$ cat src/rtl/cpu16_pkg.sv
// cpu16_pkg: shared funct codes, ALU select codes, control bundle and FSM states
package cpu16_pkg;
  typedef enum logic [2:0] {
    FN_AND = 3'd0,
    FN_OR  = 3'd1,
    FN_XOR = 3'd2,
    FN_ADD = 3'd3,
    FN_SUB = 3'd4,
    FN_SLT = 3'd5,
    FN_MUL = 3'd6,
    FN_ILL = 3'd7
  } funct_e;
  localparam logic [2:0] ALUOP_AND = 3'b000;
  localparam logic [2:0] ALUOP_SLT = 3'b001;
  localparam logic [2:0] ALUOP_OR  = 3'b010;
  localparam logic [2:0] ALUOP_XOR = 3'b011;
  localparam logic [2:0] ALUOP_SUM = 3'b100;
  typedef struct packed {
    logic [2:0] op;
    logic       binv;
    logic       cin;
  } alu_ctrl_t;
  typedef enum logic [1:0] {
    ST_IDLE = 2'd0,
    ST_EXEC = 2'd1,
    ST_MUL  = 2'd2,
    ST_DONE = 2'd3
  } state_e;
endpackage

$ cat src/rtl/alu_control_seq_decode.sv
// alu_ctrl_decode: maps a funct code to the ALU mux select, B-invert and carry-in lines
module alu_ctrl_decode
  import cpu16_pkg::*;
(
  input  logic [2:0] funct_i,
  output alu_ctrl_t  ctrl_o
);
  // SUB and SLT both subtract (invert B, carry in 1); SLT then selects the Less line
  always_comb begin
    ctrl_o.op   = (funct_i == FN_OR)  ? ALUOP_OR  :
                  (funct_i == FN_XOR) ? ALUOP_XOR :
                  (funct_i == FN_ADD || funct_i == FN_SUB) ? ALUOP_SUM :
                  (funct_i == FN_SLT) ? ALUOP_SLT : ALUOP_AND;
    ctrl_o.binv = (funct_i == FN_SUB) || (funct_i == FN_SLT);
    ctrl_o.cin  = (funct_i == FN_SUB) || (funct_i == FN_SLT);
  end
endmodule

$ cat src/rtl/alu_control_seq.sv
// alu_control_seq: sequences single-pass ALU ops and a 16-pass shift-add multiply
module alu_control_seq
  import cpu16_pkg::*;
#(
  parameter int WIDTH = 16,
  parameter int CNT_W = 4
) (
  input  logic             Clock,
  input  logic             Reset,
  input  logic             Start,
  input  logic [2:0]       Funct,
  input  logic [WIDTH-1:0] A,
  input  logic [WIDTH-1:0] B,
  output logic [WIDTH-1:0] AluA,
  output logic [WIDTH-1:0] AluB,
  output logic [2:0]       AluOp,
  output logic             BInvert,
  output logic             CIN0,
  input  logic [WIDTH-1:0] AluResult,
  input  logic             AluCarryOut,
  output logic             Busy,
  output logic             Done,
  output logic [WIDTH-1:0] Result,
  output logic             Zero,
  output logic             Carry,
  output logic             Negative,
  output logic             Overflow,
  output logic             Error
);
  localparam int MSB = WIDTH - 1;
  state_e           state_q;
  logic [2:0]       funct_q;
  logic [WIDTH-1:0] a_q, b_q, p_q, result_q;
  logic [CNT_W-1:0] cnt_q;
  logic             zero_q, carry_q, neg_q, ovf_q, err_q, busy_q, done_q;
  alu_ctrl_t        dec;
  logic [WIDTH-1:0] mul_addend;
  logic             ovf_add, ovf_sub, is_arith;
  alu_ctrl_decode u_dec (
    .funct_i(funct_q),
    .ctrl_o (dec)
  );
  // drive the ALU: decoded controls in EXEC, forced ADD of partial product in MUL, idle otherwise
  always_comb begin
    mul_addend = b_q[cnt_q] ? (a_q << cnt_q) : '0;
    AluA       = (state_q == ST_EXEC) ? a_q : (state_q == ST_MUL) ? p_q : '0;
    AluB       = (state_q == ST_EXEC) ? b_q : (state_q == ST_MUL) ? mul_addend : '0;
    AluOp      = (state_q == ST_EXEC) ? dec.op : (state_q == ST_MUL) ? ALUOP_SUM : ALUOP_AND;
    BInvert    = (state_q == ST_EXEC) && dec.binv;
    CIN0       = (state_q == ST_EXEC) && dec.cin;
    ovf_add    = (a_q[MSB] == b_q[MSB]) && (AluResult[MSB] != a_q[MSB]);
    ovf_sub    = (a_q[MSB] != b_q[MSB]) && (AluResult[MSB] != a_q[MSB]);
    is_arith   = (funct_q == FN_ADD) || (funct_q == FN_SUB);
  end
  // control FSM: accept in IDLE, one EXEC pass or sixteen MUL passes, one-cycle DONE
  always_ff @(posedge Clock) begin
    if (Reset) begin
      state_q  <= ST_IDLE;
      funct_q  <= '0;
      a_q      <= '0;
      b_q      <= '0;
      p_q      <= '0;
      cnt_q    <= '0;
      result_q <= '0;
      zero_q   <= 1'b0;
      carry_q  <= 1'b0;
      neg_q    <= 1'b0;
      ovf_q    <= 1'b0;
      err_q    <= 1'b0;
      busy_q   <= 1'b0;
      done_q   <= 1'b0;
    end else begin
      case (state_q)
        ST_IDLE: begin
          done_q <= 1'b0;
          if (Start) begin
            a_q     <= A;
            b_q     <= B;
            funct_q <= Funct;
            p_q     <= '0;
            cnt_q   <= '0;
            busy_q  <= 1'b1;
            if (Funct == FN_ILL) begin
              state_q  <= ST_DONE;
              done_q   <= 1'b1;
              err_q    <= 1'b1;
              result_q <= '0;
              zero_q   <= 1'b1;
              carry_q  <= 1'b0;
              neg_q    <= 1'b0;
              ovf_q    <= 1'b0;
            end else if (Funct == FN_MUL) begin
              state_q <= ST_MUL;
            end else begin
              state_q <= ST_EXEC;
            end
          end
        end
        ST_EXEC: begin
          result_q <= AluResult;
          zero_q   <= (AluResult == '0);
          neg_q    <= AluResult[MSB];
          carry_q  <= is_arith && AluCarryOut;
          ovf_q    <= (funct_q == FN_ADD) ? ovf_add : (funct_q == FN_SUB) ? ovf_sub : 1'b0;
          err_q    <= 1'b0;
          done_q   <= 1'b1;
          state_q  <= ST_DONE;
        end
        ST_MUL: begin
          p_q   <= AluResult;
          cnt_q <= cnt_q + 1'b1;
          if (cnt_q == '1) begin
            result_q <= AluResult;
            zero_q   <= (AluResult == '0);
            neg_q    <= AluResult[MSB];
            carry_q  <= AluCarryOut;
            ovf_q    <= 1'b0;
            err_q    <= 1'b0;
            done_q   <= 1'b1;
            state_q  <= ST_DONE;
          end
        end
        ST_DONE: begin
          done_q  <= 1'b0;
          busy_q  <= 1'b0;
          state_q <= ST_IDLE;
        end
        default: state_q <= ST_IDLE;
      endcase
    end
  end
  assign Busy     = busy_q;
  assign Done     = done_q;
  assign Result   = result_q;
  assign Zero     = zero_q;
  assign Carry    = carry_q;
  assign Negative = neg_q;
  assign Overflow = ovf_q;
  assign Error    = err_q;
endmodule

$ cat config.mk
export PLATFORM = ihp-sg13g2
export DESIGN_NAME = alu_control_seq
export DESIGN_NICKNAME = d
export VERILOG_FILES = /design/src/rtl/cpu16_pkg.sv /design/src/rtl/alu_control_seq_decode.sv /design/src/rtl/alu_control_seq.sv
export SDC_FILE = /design/constraint.sdc
export NUM_CORES = 1
export LEC_CHECK = 0
export ABC_AREA = 1
export CORE_AREA = 20 20 160 163
export DETAILED_ROUTE_END_ITERATION = 10
export DIE_AREA = 0 0 180 183
export DONT_BUFFER_PORTS = 1
export PLACE_DENSITY = 0.7
export SYNTH_ARGS = -nofsm -noshare
export SYNTH_HDL_FRONTEND = slang
export SYNTH_SLANG_ARGS = --single-unit
$ cat constraint.sdc
create_clock -name Clock -period 1.4 [get_ports Clock]
set_clock_uncertainty 0.15 [all_clocks]
set_input_delay 0.07 -clock Clock [delete_from_list [all_inputs] [get_ports Clock]]
set_output_delay 0.07 -clock Clock [all_outputs]
set_load 0.03 [all_outputs]
==> parameters.txt, run 1 <==
Parameter                              Value

Worst setup path
  Top cell family by delay on the critical path    buffers and inverters
  Critical path class    reg2out
  Cell at the slowest stage of the critical path    dfrbpq_2
  Critical Path, Cell by Cell    buf_8 -> nand2_2 -> nand3_1 -> nand2_2 -> nor2_2 -> nand3_1 -> buf_4 -> o21ai_1 -> buf_4
  Critical Path Start Type    flip-flop
  Buffering stage count on the worst path with inverters included    3
  Crit Path Max Fanout    8
  CP Data Required Time    1.18 ns
  Element type at the critical path end    primary output
  Crit path arrival time    1.38 ns
  Delay of the slowest cell on the worst path    0.23 ns

Placed design
  Placer's final routability congestion estimate    0.555
  Sum of net half-perimeters after detailed placement    16,500 um
  Placement Setup Slack    -0.0326 ns
  Count of input and output buffers    0

Final layout
  Antenna cell count    0
  Ratio of cells with drive above 1 in the final layout    21.2%
  Count of nets after finishing    954
  Area Growth Syn to Fin    44.9%

STA
  Worst setup slack after layout    -0.197 ns
  Count of final max-slew check failures    0
  Min cycle time layout    1.60 ns
  Highest achievable clock rate    626 MHz
  Pins over their fanout limit    1
  Number of setup violations in the final report    24
  Max transition margin    89.6%
  Worst-Margin Slew    0.261 ns
  Total count of hold-check failures in the final report    0
  RSZ-0062 raised after global routing    yes
  Fraction of the cycle the final worst path needs    114%
  Summed negative setup slack over all endpoints    -3.04 ns

Routing
  DR pass1 iterations    4
  Count of nets left with antenna violations after detail routing    0
  Vias per cell    5.65
  Number of DRC violations after detailed routing    0
  Total wire length after detailed routing    22,700 um
  Number of DRC violations after detailed-routing iteration 0    366
  Total via count in the routed design    5,076
  Routed wire length per instance    25.3 um

Yosys
  Most frequently used cell type in the post-synthesis netlist    nand2_1
  Flop and latch count out of synthesis    79
  Synthesized instance count    639
  Sequential-to-total area share from yosys stat    45.1%
  Cell types with the largest area share after synthesis    dfrbpq_1 (45%), nand2_1 (16%), o21ai_1 (6.7%)
  Cell type with the largest total area after synthesis    dfrbpq_1
  Area of the mapped netlist    8580 um^2
  Area share of the largest cell type after synthesis    45.1%
  Synth warn    1
  Average size of a mapped cell    13.4 um^2
  Top_reg_cell synth    dfrbpq_1
  Post-synthesis cell type count    29
  Commonest cells in the netlist    nand2_1 (188), dfrbpq_1 (79), o21ai_1 (63)

Outcome
  Violations in the final reports    max-fanout violations, negative setup slack
  Run status    finished, violations left

Clock network
  Clock Latency Late Sink    0.29 ns
  Clock tree from TritonCTS    done
  Number of buffers between clock root and the deepest sink    2
  Cell chosen for the clock root    buf_8
  Total CTS buffers    17
  Clock-pin slew of the registers on the worst-case setup and hold paths    0.03 ns
  Deepest level of the CTS H-tree    4
  Clock sink count    79

Floorplanning
  X dimension of the die    180 um
  Height of the chip    183 um
  Core area    19,500 um^2
  Die outline area    32,900 um^2
  # IOs    115
  Number of standard-cell rows in the floorplan    37
  Well tap count    0
  Starting utilization of the core area    43.9%

GRT
  Vias in the first global route    4,987
  Aggregate global routing overflow    0
  Overall Global Routing Usage    9.13%
  Pin count of the biggest net entering global routing    43
  Number of antenna violations at the first check in global routing    0
  First-pass GRT wire length    34,400 um

Job
  Count of maximum capacitance violations    0

Power
  Peak supply drop    17.3 mV
  LEAKAGE    544 nW
  P per Cell Area    821 nW/um^2

Min path
  Type of the most critical hold path    in2reg
[through the flow]
stage          hold slack (ns)  power [W]  std cells  cell area [um^2]  util [%]
6_report                0.0628     0.0102        898             12400      63.6
5_1_grt                 0.0544     0.0107        898             12400      63.6
4_1_cts                 0.0510    0.00992        875             12100      61.8
3_5_place_dp           -0.0102    0.00692        777              9800      50.2
3_3_place_gp           -0.0109    0.00682        777              9800      50.2
2_1_floorplan           0.0235    0.00600        717              9150         -
[cells by family after synthesis]
logic type      after synthesis  share of synthesized area [%]
buf+inv                      99                           9.11
simple gates                312                           28.9
flops                        79                           45.1
xor+xnor                      2                          0.338
compound gates              146                           16.4
other cells                   1                         0.0846
[final timing paths]
kind                   start    endpoint  slack (ns)  cells after the start
hold / removal         Reset        Busy        0.06                      2
hold reg to reg   Result[15]  Result[15]        0.16                      2
setup reg to reg  state_q[1]   Result[5]        0.04                     13
setup / recovery    cnt_q[2]     AluB[2]       -0.20                      9
[layout make-up]
class | instances | area, um^2
Timing Repair Buffer | 206 | 2770
Inverter | 56 | 343
Sequential cell | 79 | 3880
Multi-Input combinational cell | 460 | 4110
Tie cell | 79 | 573
Clock buffer | 17 | 749
Fill cell | 1009 | 7100
Clock inverter | 1 | 5.44
[flip-flops by register name, indices dropped and copies added, names as in the netlist]
name and flops:
Busy 1, Carry 1, Done 1, Error 1, Overflow 1, Result 16, Zero 1, a_q 16
b_q 16, cnt_q 4, funct_q 3, p_q 16, state_q 2
[placed cells by master, fill, tap and decap left out, types with 2 or more instances in the layout]
cell,n
buf_16,18
nor3_1,7
buf_4,23
o21ai_1,63
inv_4,3
buf_1,64
dfrbpq_2,5
buf_8,26
nand2b_1,2
nor2_1,28
nor2_2,7
inv_2,5
nor4_1,3
nand2_1,142
buf_2,29
nand3_1,55
nand2_2,61
a22oi_1,17
a21oi_2,9
nand4_1,2
a21oi_1,56
inv_1,48
dfrbpq_1,74
dlygate4sd3_1,62
tiehi,79
[routing by layer]
| metal | global-route usage [%] | wire length (um) |
|---|---|---|
| Metal4 | 0.249 | 1030 |
| Metal3 | 13.7 | 9470 |
| Metal2 | 23.9 | 12200 |
| Metal5 | 0 | 7 |
[report_power, final]
| group | switching [W] | internal, W | total (W) |
|---|---|---|---|
| sequential | 0.000434 | 0.00381 | 0.00424 |
| combinational | 0.00198 | 0.00156 | 0.00354 |
| clock | 0.000723 | 0.00171 | 0.00243 |
| total | 0.00314 | 0.00707 | 0.0102 |
[timing repair]
action                                  CTS  global route
setup buffers                            20            15
hold endpoints to repair                 79             2
hold buffers                             60             3
endpoints found under the setup margin   30            57
resized for setup                        86            31
pin swaps                                17            10
No activity file was read; power rests on OpenSTA's default activity.
==> run 2: changes to the inputs <==
--- a/config.mk
+++ b/config.mk
@@ -6,11 +6,12 @@
 export NUM_CORES = 1
 export LEC_CHECK = 0
 export ABC_AREA = 1
-export CORE_AREA = 20 20 160 163
+export CORE_AREA = 20 20 168 171
 export DETAILED_ROUTE_END_ITERATION = 10
-export DIE_AREA = 0 0 180 183
+export DIE_AREA = 0 0 188 191
 export DONT_BUFFER_PORTS = 1
-export PLACE_DENSITY = 0.7
+export GPL_ROUTABILITY_DRIVEN = 0
+export PLACE_DENSITY = 0.65
 export SYNTH_ARGS = -nofsm -noshare
 export SYNTH_HDL_FRONTEND = slang
 export SYNTH_SLANG_ARGS = --single-unit
==> run 2 against run 1 <==
Final cell count decreased by 1.1%. Critical path depth unchanged. The flow still finishes with violations (max-fanout violations, negative setup slack). First-iteration DRC count down 17%. Critical path type unchanged. Cell area decreased by 1.1%. Flip-flop and latch count did not move. Total power fell by 0.72%. Non-clock buffer count down 10. Hold slack got worse by 0.0099 ns. Setup slack improved by 0.027 ns.
==> parameters.txt, run 2 (synthesis gave the netlist of run 1 again) <==
Parameter                              Value

Outcome
  Run status    finished, violations left
  Violations in the final reports    max-fanout violations, negative setup slack

Clock network
  Clock-pin slew of the registers on the worst-case setup and hold paths    0.03 ns (about the same)
  Deepest level of the CTS H-tree    4 (unchanged)
  Clock tree from TritonCTS    done
  Cell chosen for the clock root    buf_8
  Clock sink count    79 (unchanged)
  Number of buffers between clock root and the deepest sink    2 (unchanged)
  Clock Latency Late Sink    0.30 ns (about the same)
  Total CTS buffers    17 (unchanged)

Worst setup path
  Crit path arrival time    1.35 ns (-0.03 ns)
  Critical path class    reg2out
  Critical Path Start Type    flip-flop
  Crit path capture    AluB[7]
  Reg2Reg Capture Point    Result[1]
  Crit Path Max Fanout    8 (unchanged)
  Delay of the slowest cell on the worst path    0.22 ns (about the same)
  First element of the critical path    cnt_q[2]
  Critical Path, Cell by Cell    buf_8 -> nand2_2 -> nand3_1 -> nand2_1 -> nor2_1 -> nand3_1 -> buf_4 -> o21ai_1 -> buf_8
  Worst r2r path cells    13 (unchanged)
  Element type at the critical path end    primary output
  CP Data Required Time    1.18 ns (about the same)
  Critical R2R Launch    state_q[1]
  Worst-case register-to-register setup slack    0.05 ns (about the same)
  Cell at the slowest stage of the critical path    dfrbpq_2

Floorplanning
  Core area    21,800 um^2 (+12%)
  X dimension of the die    188 um (+4.4%)
  Starting utilization of the core area    39.4% (-4.6 points)
  Number of standard-cell rows in the floorplan    39 (+5.4%)
  Height of the chip    191 um (+4.4%)
  Well tap count    0 (unchanged)
  Die outline area    35,900 um^2 (+9.0%)
  # IOs    115 (unchanged)

STA
  Number of setup violations in the final report    16 (-33%)
  RSZ-0062 raised after global routing    yes
  Hold slack    0.0530 ns (-0.00985 ns)
  Worst-Margin Slew    0.265 ns (+0.00352 ns)
  Total count of hold-check failures in the final report    0 (unchanged)
  Pins over their fanout limit    1 (unchanged)
  Max transition margin    89.4% (-0.14 points)
  Worst setup slack after layout    -0.170 ns (+0.0271 ns)
  Count of final max-slew check failures    0 (unchanged)
  Fraction of the cycle the final worst path needs    112% (-1.9 points)
  Highest achievable clock rate    637 MHz (+1.7%)
  Min cycle time layout    1.57 ns (-0.0271 ns)

Final layout
  Most common cell after layout, fill and taps aside    nand2_1
  Cell area after layout    12,300 um^2 (-1.1%)
  Ratio of cells with drive above 1 in the final layout    19.1% (-2.0 points)
  Final standard cell utilization of the core    56.4% (-7.2 points)
  Commonest non-fill, non-tap cells in the layout    nand2_1 (156), tiehi (79), dfrbpq_1 (74)
  Count of nets after finishing    944 (-1.0%)
  Area Growth Syn to Fin    43.3%
  Antenna cell count    0 (unchanged)

Power
  LEAKAGE    691 nW (+27%)
  P per Cell Area    824 nW/um^2 (+0.35%)
  Peak supply drop    36.1 mV (+110%)

GRT
  Overall Global Routing Usage    8.20% (-0.93 points)
  First-pass GRT wire length    33,200 um (-3.4%)
  Aggregate global routing overflow    0 (unchanged)
  Pin count of the biggest net entering global routing    43 (unchanged)
  Vias in the first global route    4,860 (-2.5%)
  Number of antenna violations at the first check in global routing    0 (unchanged)

Job
  Count of maximum capacitance violations    0 (unchanged)

Routing
  Number of DRC violations after detailed routing    0 (unchanged)
  Routed wire length per instance    24.9 um (-1.6%)
  Total via count in the routed design    5,071 (-0.099%)
  Number of DRC violations after detailed-routing iteration 0    303 (-17%)
  Total wire length after detailed routing    22,100 um (-2.7%)
  Vias per cell    5.71 (+1.0%)
  Count of nets left with antenna violations after detail routing    0 (unchanged)
  DR pass1 iterations    4 (unchanged)

Min path
  Type of the most critical hold path    in2reg

Placed design
  Area after detailed placement    9830 um^2 (+0.33%)
  Placement Setup Slack    -0.0110 ns (+0.0216 ns)
  Count of input and output buffers    0 (unchanged)
  Sum of net half-perimeters after detailed placement    16,700 um (+1.0%)
run 2: changes by cell type in the layout (fill, tap and decap cells not counted), sizes merged:
| cell | delta |
|---|---|
| buf | -7 |
| dlygate4sd3 | -2 |
| dlygate4sd2 | -1 |
run 2: layer usage:
metal | routed length, um | GRT usage (%)
Metal3 | 9270 | 12.3
Metal5 | 16 | 0
Metal2 | 11900 | 21.6
Metal4 | 932 | 0.0757
run 2: where the power goes:
group / internal, W / switching [W]
registers: 0.00381 / 0.000423
logic: 0.00152 / 0.00196
clock network: 0.00171 / 0.000719
run 2: critical path, delay by kind of cell, from the launching register on:
family	cells	cell delay [ns]
simple gates	5	0.33
flops	1	0.22
compound gates	1	0.14
buf+inv	3	0.35
run 2: area by class of cell:
cell class	instances	area (um^2)
Tie cell	79	573
Sequential cell	79	3880
Clock inverter	1	5.44
Timing Repair Buffer	196	2680
Multi-Input combinational cell	460	4070
Inverter	56	347
Clock buffer	17	749
Fill cell	1184	9490
run 2: worst min path at each step:
stage / end / slack (ns) / depth (start not counted) / from
after floorplan: Result[10] / 0.02 / 2 / AluResult[10]
after global placement: Result[0] / -0.01 / 1 / Reset
after detailed placement: Result[0] / -0.009 / 1 / Reset
after CTS: Busy / 0.04 / 2 / Reset
after global routing: Busy / 0.05 / 2 / Reset
final: Busy / 0.05 / 2 / Reset
run 2: stage by stage:
step	instances	TNS [ns]	power, W
4_1_cts	871	-2.71	0.00986
6_report	888	-2.32	0.0101
5_1_grt	888	-4.27	0.0106
3_3_place_gp	784	0	0.00684
2_1_floorplan	717	0	0.00600
3_5_place_dp	784	-0.0222	0.00691
run 2: what timing repair did:
item                       in CTS  in global routing
hold endpoints to repair       79                  0
hold buffers                   60                  0
gates resized for setup        71                 35
setup endpoints to repair      37                 50
setup buffers                   9                 11
pin swaps                      12                  6
==> run 3: changes to the inputs <==
--- a/config.mk
+++ b/config.mk
@@ -6,9 +6,9 @@
 export NUM_CORES = 1
 export LEC_CHECK = 0
 export ABC_AREA = 1
-export CORE_AREA = 20 20 168 171
+export CORE_AREA = 25 25 173 176
 export DETAILED_ROUTE_END_ITERATION = 10
-export DIE_AREA = 0 0 188 191
+export DIE_AREA = 0 0 198 201
 export DONT_BUFFER_PORTS = 1
 export GPL_ROUTABILITY_DRIVEN = 0
 export PLACE_DENSITY = 0.65
==> constraint.sdc (replaced) <==
create_clock -name Clock -period 1.5 [get_ports Clock]
set_clock_uncertainty 0.15 [all_clocks]
set_input_delay 0.075 -clock Clock [delete_from_list [all_inputs] [get_ports Clock]]
set_output_delay 0.075 -clock Clock [all_outputs]
set_load 0.03 [all_outputs]
==> run 3 against run 2 <==
Clock-buffer cell count unchanged. Non-clock buffer count increased by 7. The flow still finishes with violations (max-fanout violations, negative setup slack). Sequential share of layout area decreased by 0.66 points. First-iteration DRC count increased by 24%. Via count about the same.
==> parameters.txt, run 3 (synthesis gave the netlist of run 1 again) <==
Parameter                              Value

Final layout
  Antenna cell count    0 (unchanged)
  Area Growth Syn to Fin    46.4%
  Count of nets after finishing    951 (+0.74%)
  Commonest non-fill, non-tap cells in the layout    nand2_1 (123), nand2_2 (80), tiehi (79)
  Fillcell total    1,183 (-0.084%)
  Ratio of cells with drive above 1 in the final layout    22.8% (+3.6 points)
  Most common cell after layout, fill and taps aside    nand2_1
  Final non-filler cell total    895 (+0.79%)

Placed design
  Sum of net half-perimeters after detailed placement    17,300 um (+3.5%)
  Number of cells after detailed placement    768 (-2.0%)
  Count of input and output buffers    0 (unchanged)

Power
  LEAKAGE    673 nW (-2.6%)
  P per Cell Area    758 nW/um^2 (-8.0%)
  Part of the total power dissipated in the clock network    24.1% (about the same)
  Peak supply drop    21.3 mV (-41%)
  NetSw    0.00297 W (-4.1%)
  Switching power as a share of total power    31.2% (+0.63 points)
  Fraction of power consumed by sequential logic    41.8% (about the same)
  Power share of the combinational group    34.1% (-0.2 points)
  Internal power    0.00655 W (-6.9%)

Worst setup path
  CP Data Required Time    1.27 ns (+0.09 ns)
  Critical path class    reg2out
  Element type at the critical path end    primary output
  Critical Path Start Type    flip-flop
  Delay of the slowest cell on the worst path    0.22 ns (about the same)
  Critical Path, Cell by Cell    buf_8 -> nand2_2 -> nand3_1 -> nand2_1 -> nor2_2 -> nand3_1 -> buf_4 -> o21ai_1 -> buf_4
  Cell at the slowest stage of the critical path    dfrbpq_2
  Crit Path Max Fanout    8 (unchanged)
  Crit path arrival time    1.35 ns (about the same)

Floorplanning
  Number of standard-cell rows in the floorplan    39 (unchanged)
  Height of the chip    201 um (+5.2%)
  Starting utilization of the core area    39.5% (+0.13 points)
  Well tap count    0 (unchanged)
  Core area    21,700 um^2 (-0.32%)
  # IOs    115 (unchanged)
  X dimension of the die    198 um (+5.3%)
  Die outline area    39,800 um^2 (+11%)

Routing
  Vias per cell    5.66 (-0.88%)
  Number of DRC violations after detailed routing    0 (unchanged)
  Total wire length after detailed routing    23,600 um (+6.9%)
  Routed wire length per instance    26.4 um (+6.1%)
  DR pass1 iterations    4 (unchanged)
  Total via count in the routed design    5,066 (-0.099%)
  Metal3 wire len    9710 um (+4.8%)
  Metal2 Routed Length    12,900 um (+8.9%)
  Sum of Metal4 wire segment lengths after detailed routing    977 um (+4.8%)
  Number of DRC violations after detailed-routing iteration 0    375 (+24%)
  Count of nets left with antenna violations after detail routing    0 (unchanged)

GRT
  Overall Global Routing Usage    7.75% (-0.44 points)
  Number of antenna violations at the first check in global routing    0 (unchanged)
  First-pass GRT wire length    34,700 um (+4.3%)
  Vias in the first global route    4,939 (+1.6%)
  Pin count of the biggest net entering global routing    35 (-19%)
  Aggregate global routing overflow    0 (unchanged)

Clock network
  Number of buffers between clock root and the deepest sink    2 (unchanged)
  Total CTS buffers    17 (unchanged)
  Cell chosen for the clock root    buf_8
  Deepest level of the CTS H-tree    4 (unchanged)
  Clock sink count    79 (unchanged)
  Clock-pin slew of the registers on the worst-case setup and hold paths    0.03 ns (about the same)
  Clock Latency Late Sink    0.30 ns (about the same)
  Clock tree from TritonCTS    done

STA
  Number of setup violations in the final report    17 (+1)
  Highest achievable clock rate    633 MHz
  Total count of hold-check failures in the final report    0 (unchanged)
  Worst-Margin Slew    0.407 ns (+0.142 ns)
  Fraction of the cycle the final worst path needs    105%
  Summed negative setup slack over all endpoints    -0.780 ns (+1.54 ns)
  Pins over their fanout limit    1 (unchanged)
  Min cycle time layout    1.58 ns
  Worst setup slack after layout    -0.0794 ns (+0.0909 ns)
  RSZ-0062 raised after global routing    yes
  Max transition margin    83.8% (-5.7 points)
  Count of final max-slew check failures    0 (unchanged)

Outcome
  Run status    finished, violations left
  Violations in the final reports    max-fanout violations, negative setup slack

Min path
  Type of the most critical hold path    in2reg

Job
  Count of maximum capacitance violations    0 (unchanged)
-- run 3: cell count changes in the layout (fill, tap and decap cells not counted), moves of 2 or more --
cell / previous run / this run
buf_2: 19 / 25
buf_4: 22 / 15
buf_1: 66 / 57
nor2_1: 28 / 26
nor2_2: 7 / 9
dlygate4sd2_1: 0 / 2
nand2_1: 156 / 123
nand2_2: 47 / 80
dlygate4sd3_1: 60 / 76
-- run 3: final timing paths --
path | slack [ns] | startpoint | to | cells past startpoint
hold / removal | 0.02 | Funct[0] | Carry | 4
setup reg to reg | -0.03 | state_q[1] | state_q[1] | 10
hold reg to reg | 0.15 | b_q[9] | b_q[9] | 2
setup / recovery | -0.08 | cnt_q[2] | AluB[5] | 9
-- run 3: power by group through the flow --
| stage | sequential, W | combinational [W] | clock [W] |
|---|---|---|---|
| final | 0.00398 | 0.00325 | 0.00229 |
| after floorplan | 0.00386 | 0.00174 | 0 |
| after global routing | 0.00403 | 0.00354 | 0.00243 |
| after global placement | 0.00397 | 0.00226 | 0 |
| after CTS | 0.00398 | 0.00274 | 0.00233 |
| after detailed placement | 0.00399 | 0.00231 | 0 |
-- run 3: worst max-delay path, delay by kind of cell (launching register included) --
| family | cells | cell delay [ns] |
|---|---|---|
| compound gates | 1 | 0.12 |
| simple gates | 5 | 0.34 |
| buf+inv | 3 | 0.37 |
| flops | 1 | 0.22 |
-- run 3: metrics by stage --
| stage | setup slack, ns | total power, W | hold slack (ns) | area [um^2] | utilization [%] |
|---|---|---|---|---|---|
| final | -0.0794 | 0.00952 | 0.0185 | 12600 | 57.8 |
| after global routing | -0.193 | 0.0100 | 0.0283 | 12600 | 57.8 |
| after CTS | -0.0974 | 0.00905 | 0.0188 | 11900 | 55.0 |
| after detailed placement | 0.0366 | 0.00630 | -0.00158 | 9570 | 44.0 |
| after global placement | 0.0775 | 0.00623 | -0.00188 | 9570 | 44.0 |
| after floorplan | 0.188 | 0.00560 | 0.0285 | 9150 | - |
-- run 3: area by class of cell --
cell class | count | area (um^2) | share of cell area, %
Tie cell | 79 | 573 | 4.56
Sequential cell | 79 | 3880 | 30.9
Clock inverter | 1 | 5.44 | 0.0433
Multi-Input combinational cell | 460 | 4200 | 33.4
Timing Repair Buffer | 203 | 2810 | 22.4
Clock buffer | 17 | 749 | 5.96
Inverter | 56 | 347 | 2.76
-- run 3: what timing repair did --
action,in CTS,in global routing
setup buffers,12,16
endpoints found under the setup margin,27,66
endpoints found under the hold margin,79,3
pin swaps,15,30
hold buffers,75,4
resized for setup,74,87
-- run 3: layer usage --
layer   global-route usage (%)  part of all wire, %  up-vias
Metal1                       -                    -     2598
Metal2                    20.1                   55     2298
Metal3                    11.7                   41      170
Metal4                   0.272                  4.1        0
Metal5                       0                    0        -
